`src/rtl/ex_cond_stage.sv`:
```
// Decode-to-execute pipeline register with NZCV flags and ARM condition evaluation.
// Gated E-stage controls are qualified by the condition result of the instruction in E.
module ex_cond_stage #(
  parameter logic [3:0] FLAGS_RESET = 4'b0000
) (
  input  logic       clk,
  input  logic       reset,
  input  logic       StallE,
  input  logic       FlushE,
  input  logic       PCSrcD,
  input  logic       RegWriteD,
  input  logic       MemtoRegD,
  input  logic       MemWriteD,
  input  logic [3:0] ALUControlD,
  input  logic       BranchD,
  input  logic       ALUSrcD,
  input  logic [1:0] FlagWriteD,
  input  logic [3:0] CondD,
  input  logic [3:0] ALUFlagsE,
  output logic       PCSrcE,
  output logic       RegWriteE,
  output logic       MemWriteE,
  output logic       BranchTakenE,
  output logic       MemtoRegE,
  output logic [3:0] ALUControlE,
  output logic       ALUSrcE,
  output logic       CondExE,
  output logic [3:0] FlagsE
);

  logic       pcSrcQ;
  logic       regWriteQ;
  logic       memtoRegQ;
  logic       memWriteQ;
  logic [3:0] aluControlQ;
  logic       branchQ;
  logic       aluSrcQ;
  logic [1:0] flagWriteQ;
  logic [3:0] condQ;
  logic [3:0] flagsQ;
  logic       condEx;

  logic flagN, flagZ, flagC, flagV;
  assign {flagN, flagZ, flagC, flagV} = flagsQ;

  always_comb begin
    condEx = 1'b0;
    case (condQ)
      4'b0000: condEx = flagZ;
      4'b0001: condEx = ~flagZ;
      4'b0010: condEx = flagC;
      4'b0011: condEx = ~flagC;
      4'b0100: condEx = flagN;
      4'b0101: condEx = ~flagN;
      4'b0110: condEx = flagV;
      4'b0111: condEx = ~flagV;
      4'b1000: condEx = flagC & ~flagZ;
      4'b1001: condEx = ~flagC | flagZ;
      4'b1010: condEx = (flagN == flagV);
      4'b1011: condEx = (flagN != flagV);
      4'b1100: condEx = ~flagZ & (flagN == flagV);
      4'b1101: condEx = flagZ | (flagN != flagV);
      4'b1110: condEx = 1'b1;
      default: condEx = 1'b0;
    endcase
  end

  // Flags follow the instruction already in E, so a same-edge flush does not cancel them,
  // while a stall blocks them so a held instruction is applied only once.
  always_ff @(posedge clk) begin
    if (!reset) begin
      pcSrcQ      <= 1'b0;
      regWriteQ   <= 1'b0;
      memtoRegQ   <= 1'b0;
      memWriteQ   <= 1'b0;
      aluControlQ <= 4'b0000;
      branchQ     <= 1'b0;
      aluSrcQ     <= 1'b0;
      flagWriteQ  <= 2'b00;
      condQ       <= 4'b0000;
      flagsQ      <= FLAGS_RESET;
    end else begin
      if (!StallE) begin
        if (flagWriteQ[1] && condEx) flagsQ[3:2] <= ALUFlagsE[3:2];
        if (flagWriteQ[0] && condEx) flagsQ[1:0] <= ALUFlagsE[1:0];
      end
      if (FlushE) begin
        pcSrcQ      <= 1'b0;
        regWriteQ   <= 1'b0;
        memtoRegQ   <= 1'b0;
        memWriteQ   <= 1'b0;
        aluControlQ <= 4'b0000;
        branchQ     <= 1'b0;
        aluSrcQ     <= 1'b0;
        flagWriteQ  <= 2'b00;
        condQ       <= 4'b0000;
      end else if (!StallE) begin
        pcSrcQ      <= PCSrcD;
        regWriteQ   <= RegWriteD;
        memtoRegQ   <= MemtoRegD;
        memWriteQ   <= MemWriteD;
        aluControlQ <= ALUControlD;
        branchQ     <= BranchD;
        aluSrcQ     <= ALUSrcD;
        flagWriteQ  <= FlagWriteD;
        condQ       <= CondD;
      end
    end
  end

  assign CondExE      = condEx;
  assign PCSrcE       = pcSrcQ & condEx;
  assign RegWriteE    = regWriteQ & condEx;
  assign MemWriteE    = memWriteQ & condEx;
  assign BranchTakenE = branchQ & condEx;
  assign MemtoRegE    = memtoRegQ;
  assign ALUControlE  = aluControlQ;
  assign ALUSrcE      = aluSrcQ;
  assign FlagsE       = flagsQ;

endmodule
```
`config.mk`:
```
export PLATFORM = ihp-sg13g2
export DESIGN_NAME = ex_cond_stage
export DESIGN_NICKNAME = d
export VERILOG_FILES = /design/src/rtl/ex_cond_stage.sv
export SDC_FILE = /design/constraint.sdc
export NUM_CORES = 1
export LEC_CHECK = 0
export BUFFER_PORTS_ARGS = -buffer_cell sg13g2_buf_4
export CAP_MARGIN = 30
export CORE_ASPECT_RATIO = 1.1
export CORE_UTILIZATION = 40
export DETAILED_ROUTE_END_ITERATION = 6
export HOLD_SLACK_MARGIN = 0.08
export PLACE_DENSITY = 0.65
export SETUP_SLACK_MARGIN = 0.1
export SLEW_MARGIN = 15
export SYNTH_ARGS = -nofsm -noshare
export SYNTH_HDL_FRONTEND = slang
export SYNTH_SLANG_ARGS = --single-unit
```
`constraint.sdc`:
```
create_clock -name clk -period 1.5 [get_ports clk]
set_input_delay 0.375 -clock clk [delete_from_list [all_inputs] [get_ports clk]]
set_output_delay 0.375 -clock clk [all_outputs]
set_load 0.005 [all_outputs]
```
# After elaboration in Yosys (flattened, before gate mapping)
# Index checks and enable logic that the tools add are counted.
[word_totals] output_inout_bits=15 ff_bits=20 elab_cells=48
[op_classes] n_reduce_logical=6 n_eq_ne=16 bitwise_logic=14 mux=1
[ops] cell="equality test 4 bit (second input constant)" count=7
[ops] cell="equality test 4 x 3 -> 1 bit (second input constant)" count=4
[ops] cell="one-hot mux 1 bit (15 select lines)" count=1
[ops] cell="equality test 4 x 2 -> 1 bit (second input constant)" count=2
[ops] cell="AND 1 bit" count=6
[ops] cell="inverter 1 bit" count=6
[ops] cell="equality test 4 x 1 -> 1 bit (second input constant)" count=1
[ops] cell="zero test 4 bit" count=1
[ops] cell="AND reduction 2 bit" count=2
[ops] cell="logical AND 1 bit" count=2
[ops] cell="OR 1 bit" count=2
[ops] cell="OR reduction 2 bit" count=1
[ops] cell="equality test 1 bit" count=1
[ops] cell="inequality test 1 bit" count=1

# Depth between registers and ports, before layout
# Gate-level depths: netlist of the first run.
[logic_depth] ltp_word=5 mapped_depth=6 mapped_depth_nobuf=6

# Least setup slack after synthesis of the first run
# Ideal clock, no wire load.
[synth_path] kind="register -> output" start="register condQ[2]" end="output port BranchTakenE" n_path_buf=0 arrival_time_ns=0.922 t_required_ns=1.125 path_slack_ns=0.203 stages_incl_launch_ff=7 path_cell_list="dfrbpq_1 nand2_1 nor3_1 mux2_1 o21ai_1 nand2b_2 and2_1"
[synth_between] elab_chain_len=3 elab_cells_between_ends=17 classes_between="eq/ne: 14; mux: 1; bitwise: 1; reduce/logical: 1"
[synth_rtl] item="from (decl)" line_no="39" rtl="logic [3:0] condQ;"
[synth_rtl] item="from (signal assigned)" line_no="106" rtl="condQ <= CondD;"
[synth_rtl] item="equality test 4 bit, or another cell as far along" line_no="48" rtl="case (condQ)"
[synth_rtl] item="one-hot mux 1 bit (15 select lines) *" line_no="48"
[synth_rtl] item="named net CondExE" line_no="27" rtl="output logic CondExE,"
[synth_rtl] item="AND 1 bit *" line_no="115" rtl="assign BranchTakenE = branchQ & condEx;"
[synth_rtl] item="to (decl)" line_no="23" rtl="output logic BranchTakenE,"
# Mark *: on every way through the listed nets, which the timed path passes. The rest lies on a longest branch.

# Worst setup path in the final report of the first run
[layout_path] start="register flagsQ[0], in the netlist FlagsE[0]" end="output port BranchTakenE"
[layout_between] elab_chain_len=4 elab_cells_between_ends=7 classes_between="eq/ne: 2; mux: 1; bitwise: 4"
[layout_rtl] item="from (decl)" line_no="40" rtl="logic [3:0] flagsQ;"
[layout_rtl] item="from (signal assigned)" line_no="85" rtl="if (flagWriteQ[0] && condEx) flagsQ[1:0] <= ALUFlagsE[1:0];"
[layout_rtl] item="inequality test 1 bit / equality test 1 bit (equally long branches)"
[layout_rtl] item="OR 1 bit / AND 1 bit (equally long branches)" line_no="62, 61"
[layout_rtl] item="one-hot mux 1 bit (15 select lines) *" line_no="48"
[layout_rtl] item="AND 1 bit *" line_no="115"
# Every way passes the cells marked *; elsewhere a longest branch is shown, timed or not.

==> results of run 1 <==
## sequential cells by signal (all words and copies together) (netlist names)
name / cells
flagWriteQ: 2
ALUControlE: 4
condQ: 4
pcSrcQ: 1
regWriteQ: 1
branchQ: 1
FlagsE: 4
MemtoRegE: 1
memWriteQ: 1
ALUSrcE: 1
## where the power goes
group          total (mW)  switching [mW]  internal [mW]
combinational      0.0976          0.0382         0.0593
clock               0.237           0.115          0.122
sequential          0.742         0.00581          0.736
## routing by layer
metal | part of all wire, % | up-vias | global-route usage [%]
Metal5 | 0 | - | 0
Metal4 | 1.7 | 0 | 0
Metal3 | 36 | 16 | 6.59
Metal2 | 63 | 423 | 15.8
Metal1 | - | 555 | -
## logic make-up (layout without fill, tap and decap cells)
logic type,after synthesis,in the layout,share of synthesized area (%)
compound gates,22,22,10.2
other cells,1,20,0.371
xor+xnor,3,3,2.23
simple gates,60,60,26.8
buf+inv,7,69,3.71
mux,6,6,6.59
flops,20,20,50.1
## final timing paths
| kind | to | start |
|---|---|---|
| worst max-delay path | BranchTakenE | FlagsE[0] |
| worst min-delay path | ALUControlE[2] | ALUControlE[2] |
| worst max register to register | FlagsE[3] | condQ[2] |
| worst min register to register | ALUControlE[2] | ALUControlE[2] |
## area by class of cell
class,count,share of cell area [%]
timing repair buffer,63,25.8
inverter,1,0.191
tie,20,5.09
multi-input combinational,91,31.8
sequential,20,34.6
clock buffer,5,2.55
## critical path, delay by kind of cell, from the launching register on
| family | cells | cell delay (ps) |
|---|---|---|
| flops | 1 | 200 |
| simple gates | 3 | 310 |
| buf+inv | 1 | 70 |
| xor+xnor | 1 | 140 |
| mux | 1 | 190 |
| compound gates | 1 | 120 |
## layout by cell type, fill, tap and decap left out
cell type	Yosys	layout
nand2b_1	19	19
nand2b_2	1	1
nand2_1	19	18
nand2_2	0	1
tiehi	1	20
nand3b_1	2	2
nand3_1	1	1
xnor2_1	2	2
mux2_1	5	5
buf_1	4	24
mux4_1	1	1
o21ai_1	5	5
buf_2	0	1
nor2b_1	2	2
xor2_1	1	1
nor2_1	1	1
nor3_2	0	1
and2_1	12	12
nor2_2	1	1
dfrbpq_1	20	17
dfrbpq_2	0	3
inv_1	1	1
nand4_1	1	1
a21oi_1	17	17
buf_4	1	43
## timing repair
item                                    CTS  global route
setup buffers                             9             6
endpoints found under the setup margin    5             9
hold endpoints to repair                  0             0
pin swaps                                 7             3
gates resized for setup                   6             0
==> flow_summary.yaml, run 1 <==
clock_network:
  cts-htree-levels: 2
  cts_tree: "done"
  clock_path_buffers: 2
  cts_root_buf: "buf_4"
  cts_num_sinks: 20
  cts-buffers-inserted: 5
  clkTransAtPathRegs_ps: 40
  clock_latency_ps: 190
  hold_buffers: 0
global_routing:
  antenna_found_initial: 0
  globalRouteOverflowTotal: 0
  grtUsageTotal_pct: 5.28
  grt_pass1_vias: 1042
  grt_max_degree: 9
  grt_pass1_wl_um: 6450
status:
  failed_checks: "setup timing"
  status: "finished with violations"
die:
  die_w_um: 102
  die_h_um: 108
  dieArea_mm2: 0.0110
  rows: 19
  tapCellCount: 0
  coreArea_mm2: 0.00476
  start_util_pct: 41.1
  io_pins: 39
synthesis:
  synthTopCellsByCount: "dfrbpq_1 (20), nand2_1 (19), nand2b_1 (19)"
  yosysWarnings: 1
  ys_types: 23
  avgSynthCellArea_um2: 16.4
  synth_ff_type: "dfrbpq_1"
  synth.top_cell.area_share_pct: 50.1
  synth_top_area_cell: "dfrbpq_1"
  synth_most_common_cell: "dfrbpq_1"
  synthCells: 119
  synth-seq-cells: 20
  ys_seq_area_share_pct: 50.1
  synth_area_leaders: "dfrbpq_1 (50%), nand2b_1 (8.8%), a21oi_1 (7.9%)"
  synth_area_mm2: 0.00196
min_path:
  min_path_type: "flop to flop"
  whs_path_depth: 2
layout:
  drive_gt1_share_pct: 25.5
  area_delta_synth_final_pct: 45.7
  diodes: 0
  layout.nets: 226
  utilization_pct: 59.9
  fillers: 263
  multiInputGateArea_um2: 907
  ff_latch_area_um2: 985
  final_area_mm2: 0.00285
  final_cells: 200
drt:
  postRouteAntennaNets: 0
  drtPass1Iterations: 4
  vias: 994
  routed_wl_um: 4040
  dr_wl_metal3_um: 1440
  metal4_length_um: 68
  drt_iter0_drc: 62
  drt-metal2-wl_um: 2540
  wl_per_cell_um: 20.2
  drc: 0
  vias_per_cell: 4.97
timing:
  hold_ws_ps: 298
  setup_tns_ps: -476
  slew-limit-headroom_pct: 93.0
  finalMaxSlewViolations: 0
  rsz0062_at_grt: "true"
  drv_fanout: 0
  worst_pin_slew_ps: 177
  setup_viol: 9
  post-route-period-util_pct: 105
  fmax_ghz: 0.634
  skew_ps: 4.83
  hold_viol: 0
  min_period_ps: 1580
  worst_slack_ps: -77.9
pwr:
  ir_worst_vdd_uv: 2740
  power.total_mw: 1.08
  pwr_density_cell_mw_per_mm2: 378
  p_leak_nw: 137
worst_setup_path:
  slowest_stage: "dfrbpq_2"
  cp_max_fo: 5
  path_cells: "xor2_1 -> nor3_2 -> mux2_1 -> o21ai_1 -> nand2b_2 -> and2_1 -> buf_4"
  critPathKind: "flop to primary output"
  arrival_ps: 1200
  rr_worst_depth: 11
  slowest_delay_ps: 200
  reg2reg_slack_ps: -50
  crit_path_start_kind: "flop"
  cp.required_ps: 1120
  worstSetupEndpointType: "primary output"
job:
  cap_violations: 0
placement:
  dp_slack_ps: 15.8
  port_buffers: 38
  post_dp_cell_area_mm2: 0.00265
  dp_cells: 180
  dp_hpwl_um: 3140
  gp_congestion: 0.489
(Power assumes the default switching activity.)
==> run 2, diff against run 1 <==
--- a/config.mk
+++ b/config.mk
@@ -8,10 +8,10 @@
 export BUFFER_PORTS_ARGS = -buffer_cell sg13g2_buf_4
 export CAP_MARGIN = 30
 export CORE_ASPECT_RATIO = 1.1
-export CORE_UTILIZATION = 40
+export CORE_UTILIZATION = 45
 export DETAILED_ROUTE_END_ITERATION = 6
 export HOLD_SLACK_MARGIN = 0.08
-export PLACE_DENSITY = 0.65
+export PLACE_DENSITY = 0.72
 export SETUP_SLACK_MARGIN = 0.1
 export SLEW_MARGIN = 15
 export SYNTH_ARGS = -nofsm -noshare
==> run 2 against run 1 <==
Net effect: the flow still finishes with violations (setup timing); setup slack worse by 14 ps; first-iteration DRC count down 8.1%; combinational power down 1%; global-route usage up 0.64 points; cell area down 2.2%; register-to-register slack worse by 40 ps; via count down 2.2%; clock skew down 1.0 ps; flip-flop and latch count unchanged; die area down 7.5%; maximum frequency down 0.90%.
==> flow_summary.yaml, run 2 (same netlist as run 1, synthesis figures left out) <==
timing:
  post-route-period-util_pct: 106
  hold_ws_ps: 304
  setup_tns_ps: -751
  drv_fanout: 0
  hold_viol: 0
  finalMaxSlewViolations: 0
  skew_ps: 3.78
  fmax_ghz: 0.628
  worst_slack_ps: -92.1
  slew-limit-headroom_pct: 92.2
  rsz0062_at_grt: "true"
  setup_viol: 9
  worst_pin_slew_ps: 194
  min_period_ps: 1590
die:
  dieArea_mm2: 0.0102
  die_h_um: 104
  start_util_pct: 48.8
  coreArea_mm2: 0.00401
  io_pins: 39
  die_w_um: 97.9
  rows: 17
  tapCellCount: 0
clock_network:
  clock_path_buffers: 2
  cts_num_sinks: 20
  hold_buffers: 0
  cts_tree: "done"
  cts_root_buf: "buf_2"
  cts-htree-levels: 2
  clock_latency_ps: 190
  cts-buffers-inserted: 5
  clkTransAtPathRegs_ps: 60
worst_setup_path:
  arrival_ps: 1670
  slowest_stage: "mux4_1"
  crit_path_start_kind: "flop"
  slowest_delay_ps: 240
  critPathKind: "flop to flop"
  path_cells: "mux4_1 -> xnor2_1 -> o21ai_1 -> buf_1 -> buf_1 -> buf_1 -> buf_1 -> buf_1 -> buf_2 -> nand3b_1 -> o21ai_1 -> mux2_1"
  cp_num_buf_inv: 6
  path_common_cell: "buf_1"
  cp.required_ps: 1580
  cp_max_fo: 4
  worstSetupEndpointType: "flop"
  cp_top_family: "multiplexers"
layout:
  multiInputGateArea_um2: 907
  area_delta_synth_final_pct: 42.5
  fillers: 203
  drive_gt1_share_pct: 26.2
  layout_commonest_cell: "buf_4"
  final_cell_mix: "buf_4 (38), tiehi (20), nand2b_1 (19), buf_1 (19), nand2_1 (18)"
  final_area_mm2: 0.00279
  ff_latch_area_um2: 985
  diodes: 0
  layout.nets: 221
min_path:
  min_path_type: "flop to flop"
pwr:
  ir_worst_vdd_uv: 2770
  p_leak_nw: 94.2
  power.total_mw: 1.01
  pwr_density_cell_mw_per_mm2: 362
global_routing:
  grt_pass1_wl_um: 6260
  globalRouteOverflowTotal: 0
  grt_pass1_vias: 1028
  grtUsageTotal_pct: 5.92
  grt_max_degree: 9
  antenna_found_initial: 0
status:
  failed_checks: "setup timing"
  status: "finished with violations"
drt:
  drt-metal2-wl_um: 2300
  postRouteAntennaNets: 0
  vias: 972
  wl_per_cell_um: 19.7
  drc: 0
  drtPass1Iterations: 4
  vias_per_cell: 4.98
  drt_iter0_drc: 57
  dr_wl_metal3_um: 1510
  routed_wl_um: 3840
  metal4_length_um: 29
job:
  cap_violations: 0
placement:
  dp_hpwl_um: 3070
  port_buffers: 38
  post_dp_cell_area_mm2: 0.00265
  gp_congestion: 0.493
## run 2: cell count changes in the layout (fill, tap and decap cells not counted)
cell / previous run / this run
buf_1: 24 / 19
buf_2: 1 / 6
buf_4: 43 / 38
## run 2: area by class of cell
cell class,count,share of cell area [%]
Clock buffer,5,1.63
Sequential cell,20,35.4
Tie cell,20,5.21
Inverter,1,0.195
Timing Repair Buffer,58,25.1
Multi-Input combinational cell,91,32.6
## run 2: where the power goes
group | total (mW) | internal [mW] | switching [mW]
clock network | 0.174 | 0.0662 | 0.108
registers | 0.739 | 0.733 | 0.00597
logic | 0.0963 | 0.0589 | 0.0374
total | 1.01 | 0.858 | 0.151
## run 2: path summary, 6_finish.rpt
path             from        end  slack (ps)  cells past startpoint
max          condQ[2]  FlagsE[1]         -90                     12
min            pcSrcQ     pcSrcQ         300                      2
max reg2reg  condQ[2]  FlagsE[1]         -90                     12
min reg2reg    pcSrcQ     pcSrcQ         300                      2
## run 2: layer usage
layer,part of all wire [%],GRT usage [%]
Metal5,0,0
Metal2,60,16.1
Metal3,39,8.54
Metal4,0.76,0
## run 2: per-stage QoR
stage	util, %	setup WS, ps	instances
floorplan	-	203	138
global placement	66.1	87.8	180
detailed placement	66.1	41.4	180
CTS	69.1	-91.9	193
global route	69.5	-226	195
finish	69.5	-92.1	195
## run 2: repair_timing
| action | in CTS | in global routing |
|---|---|---|
| gates resized for setup | 5 | 1 |
| setup buffers | 8 | 2 |
| pin swaps | 5 | 4 |
| endpoints found under the setup margin | 5 | 9 |
## run 2: worst reg2reg max path, delay by kind of cell, from the launching register on
family | cells | stage delay [ps]
AO/OA/AOI/OAI | 2 | 220
XOR/XNOR | 1 | 100
buffers and inverters | 6 | 410
flip-flops | 1 | 230
multiplexers | 2 | 440
AND/OR/NAND/NOR | 1 | 80
==> run 3, diff against run 2 <==
--- a/config.mk
+++ b/config.mk
@@ -8,6 +8,7 @@
 export BUFFER_PORTS_ARGS = -buffer_cell sg13g2_buf_4
 export CAP_MARGIN = 30
 export CORE_ASPECT_RATIO = 1.1
+export CORE_MARGIN = 17
 export CORE_UTILIZATION = 45
 export DETAILED_ROUTE_END_ITERATION = 6
 export HOLD_SLACK_MARGIN = 0.08
==> run 3 against run 2 <==
Net effect: the flow still finishes with violations (setup timing); critical path type is now flop to primary output; largest cell class unchanged; power increased by 0.19%; flip-flop and latch count unchanged; sequential power about the same.
==> flow_summary.yaml, run 3 (same netlist as run 1, synthesis figures left out) <==
global_routing:
  grt_max_degree: 9
  grt_pass1_wl_um: 6250
  globalRouteOverflowTotal: 0
  grtUsageTotal_pct: 5.85
  grt_pass1_vias: 1023
  antenna_found_initial: 0
worst_setup_path:
  reg2reg_slack_ps: -40
  worstSetupEndpointType: "primary output"
  arrival_ps: 1200
  critPathKind: "flop to primary output"
  cp_max_fo: 5
  crit_path_start_kind: "flop"
  cp.required_ps: 1120
drt:
  routed_wl_um: 3860
  metal4_length_um: 110
  drt-metal2-wl_um: 2250
  drc: 0
  dr_wl_metal3_um: 1490
  vias: 981
  wl_per_cell_um: 19.8
  drtPass1Iterations: 4
  vias_per_cell: 5.03
  postRouteAntennaNets: 0
  drt_iter0_drc: 54
clock_network:
  clock_path_buffers: 2
  cts-htree-levels: 2
  cts-buffers-inserted: 5
  cts_tree: "done"
  cts_num_sinks: 20
  cts_root_buf: "buf_2"
  hold_buffers: 0
  clkTransAtPathRegs_ps: 60
  clock_latency_ps: 190
status:
  failed_checks: "setup timing"
  status: "finished with violations"
die:
  die_w_um: 96.9
  start_util_pct: 48.8
  coreArea_mm2: 0.00401
  tapCellCount: 0
  dieArea_mm2: 0.00999
  rows: 17
  io_pins: 39
  die_h_um: 103
layout:
  drive_gt1_share_pct: 26.2
  diodes: 0
  layout.nets: 221
  layout_commonest_cell: "buf_4"
  area_delta_synth_final_pct: 42.5
  final_cell_mix: "buf_4 (38), tiehi (20), nand2b_1 (19), buf_1 (19), nand2_1 (18)"
timing:
  hold_viol: 0
  post-route-period-util_pct: 105
  slew-limit-headroom_pct: 92.9
  setup_viol: 9
  hold_ws_ps: 302
  worst_slack_ps: -79.2
  finalMaxSlewViolations: 0
  worst_pin_slew_ps: 179
  min_period_ps: 1580
  skew_ps: 3.20
  fmax_ghz: 0.633
  rsz0062_at_grt: "true"
  drv_fanout: 0
placement:
  dp_hpwl_um: 3110
  dp_slack_ps: 38.6
  port_buffers: 38
  gp_congestion: 0.498
min_path:
  min_path_type: "flop to flop"
pwr:
  pwr_density_cell_mw_per_mm2: 363
  p_leak_nw: 93.8
  ir_worst_vdd_uv: 7060
job:
  cap_violations: 0
[run 3: cell counts in the layout (fill, tap and decap cells not counted)]
No cell type changed its count.
[run 3: worst paths after layout]
kind                                start         to  depth (start not counted)
worst min register to register  memWriteQ  memWriteQ                          2
worst max-delay path            FlagsE[3]     PCSrcE                          7
worst min-delay path            memWriteQ  memWriteQ                          2
worst max register to register   condQ[2]  FlagsE[0]                         11
[run 3: per-layer routing]
metal | GRT usage [%] | part of all wire [%] | vias to the layer above
Metal5 | 0 | 0.16 | -
Metal4 | 0 | 2.9 | 2
Metal3 | 8.14 | 39 | 20
Metal2 | 16.3 | 58 | 421
Metal1 | - | - | 538
[run 3: final cells by class]
class / instances / area (µm²)
fillers: 199 / 1220
multi-input cells: 91 / 907
clock buffers: 5 / 45.4
flip-flops and latches: 20 / 985
repair buffers: 58 / 699
tie cells: 20 / 145
inverters: 1 / 5.44
[run 3: what timing repair did]
| item | CTS | global route |
|---|---|---|
| hold endpoints to repair | 0 | 0 |
| setup buffers | 5 | 5 |
| pin swaps | 7 | 5 |
| endpoints found under the setup margin | 5 | 9 |
| gates resized for setup | 6 | 0 |
[run 3: stage by stage]
stage | TNS, ps | instance area (µm²) | utilization, % | instances | power (mW)
6_report | -501 | 2790 | 69.5 | 195 | 1.01
3_5_place_dp | 0 | 2650 | 66.1 | 180 | 0.843
3_3_place_gp | 0 | 2650 | 66.1 | 180 | 0.841
4_1_cts | -691 | 2750 | 68.6 | 190 | 1.01
5_1_grt | -1720 | 2790 | 69.5 | 195 | 1.05
2_1_floorplan | 0 | 2090 | - | 138 | 0.795
[run 3: report_power, final]
group / switching (mW) / internal (mW)
combinational: 0.0374 / 0.0587
sequential: 0.00616 / 0.732
clock: 0.110 / 0.0664
[run 3: worst max-delay path, cell delays in order (launching register included)]
cell and delay, ps:
dfrbpq_2 210, xor2_1 190, xnor2_1 140, o21ai_1 100, o21ai_1 120, nand2b_2 100, and2_1 90, buf_4 70
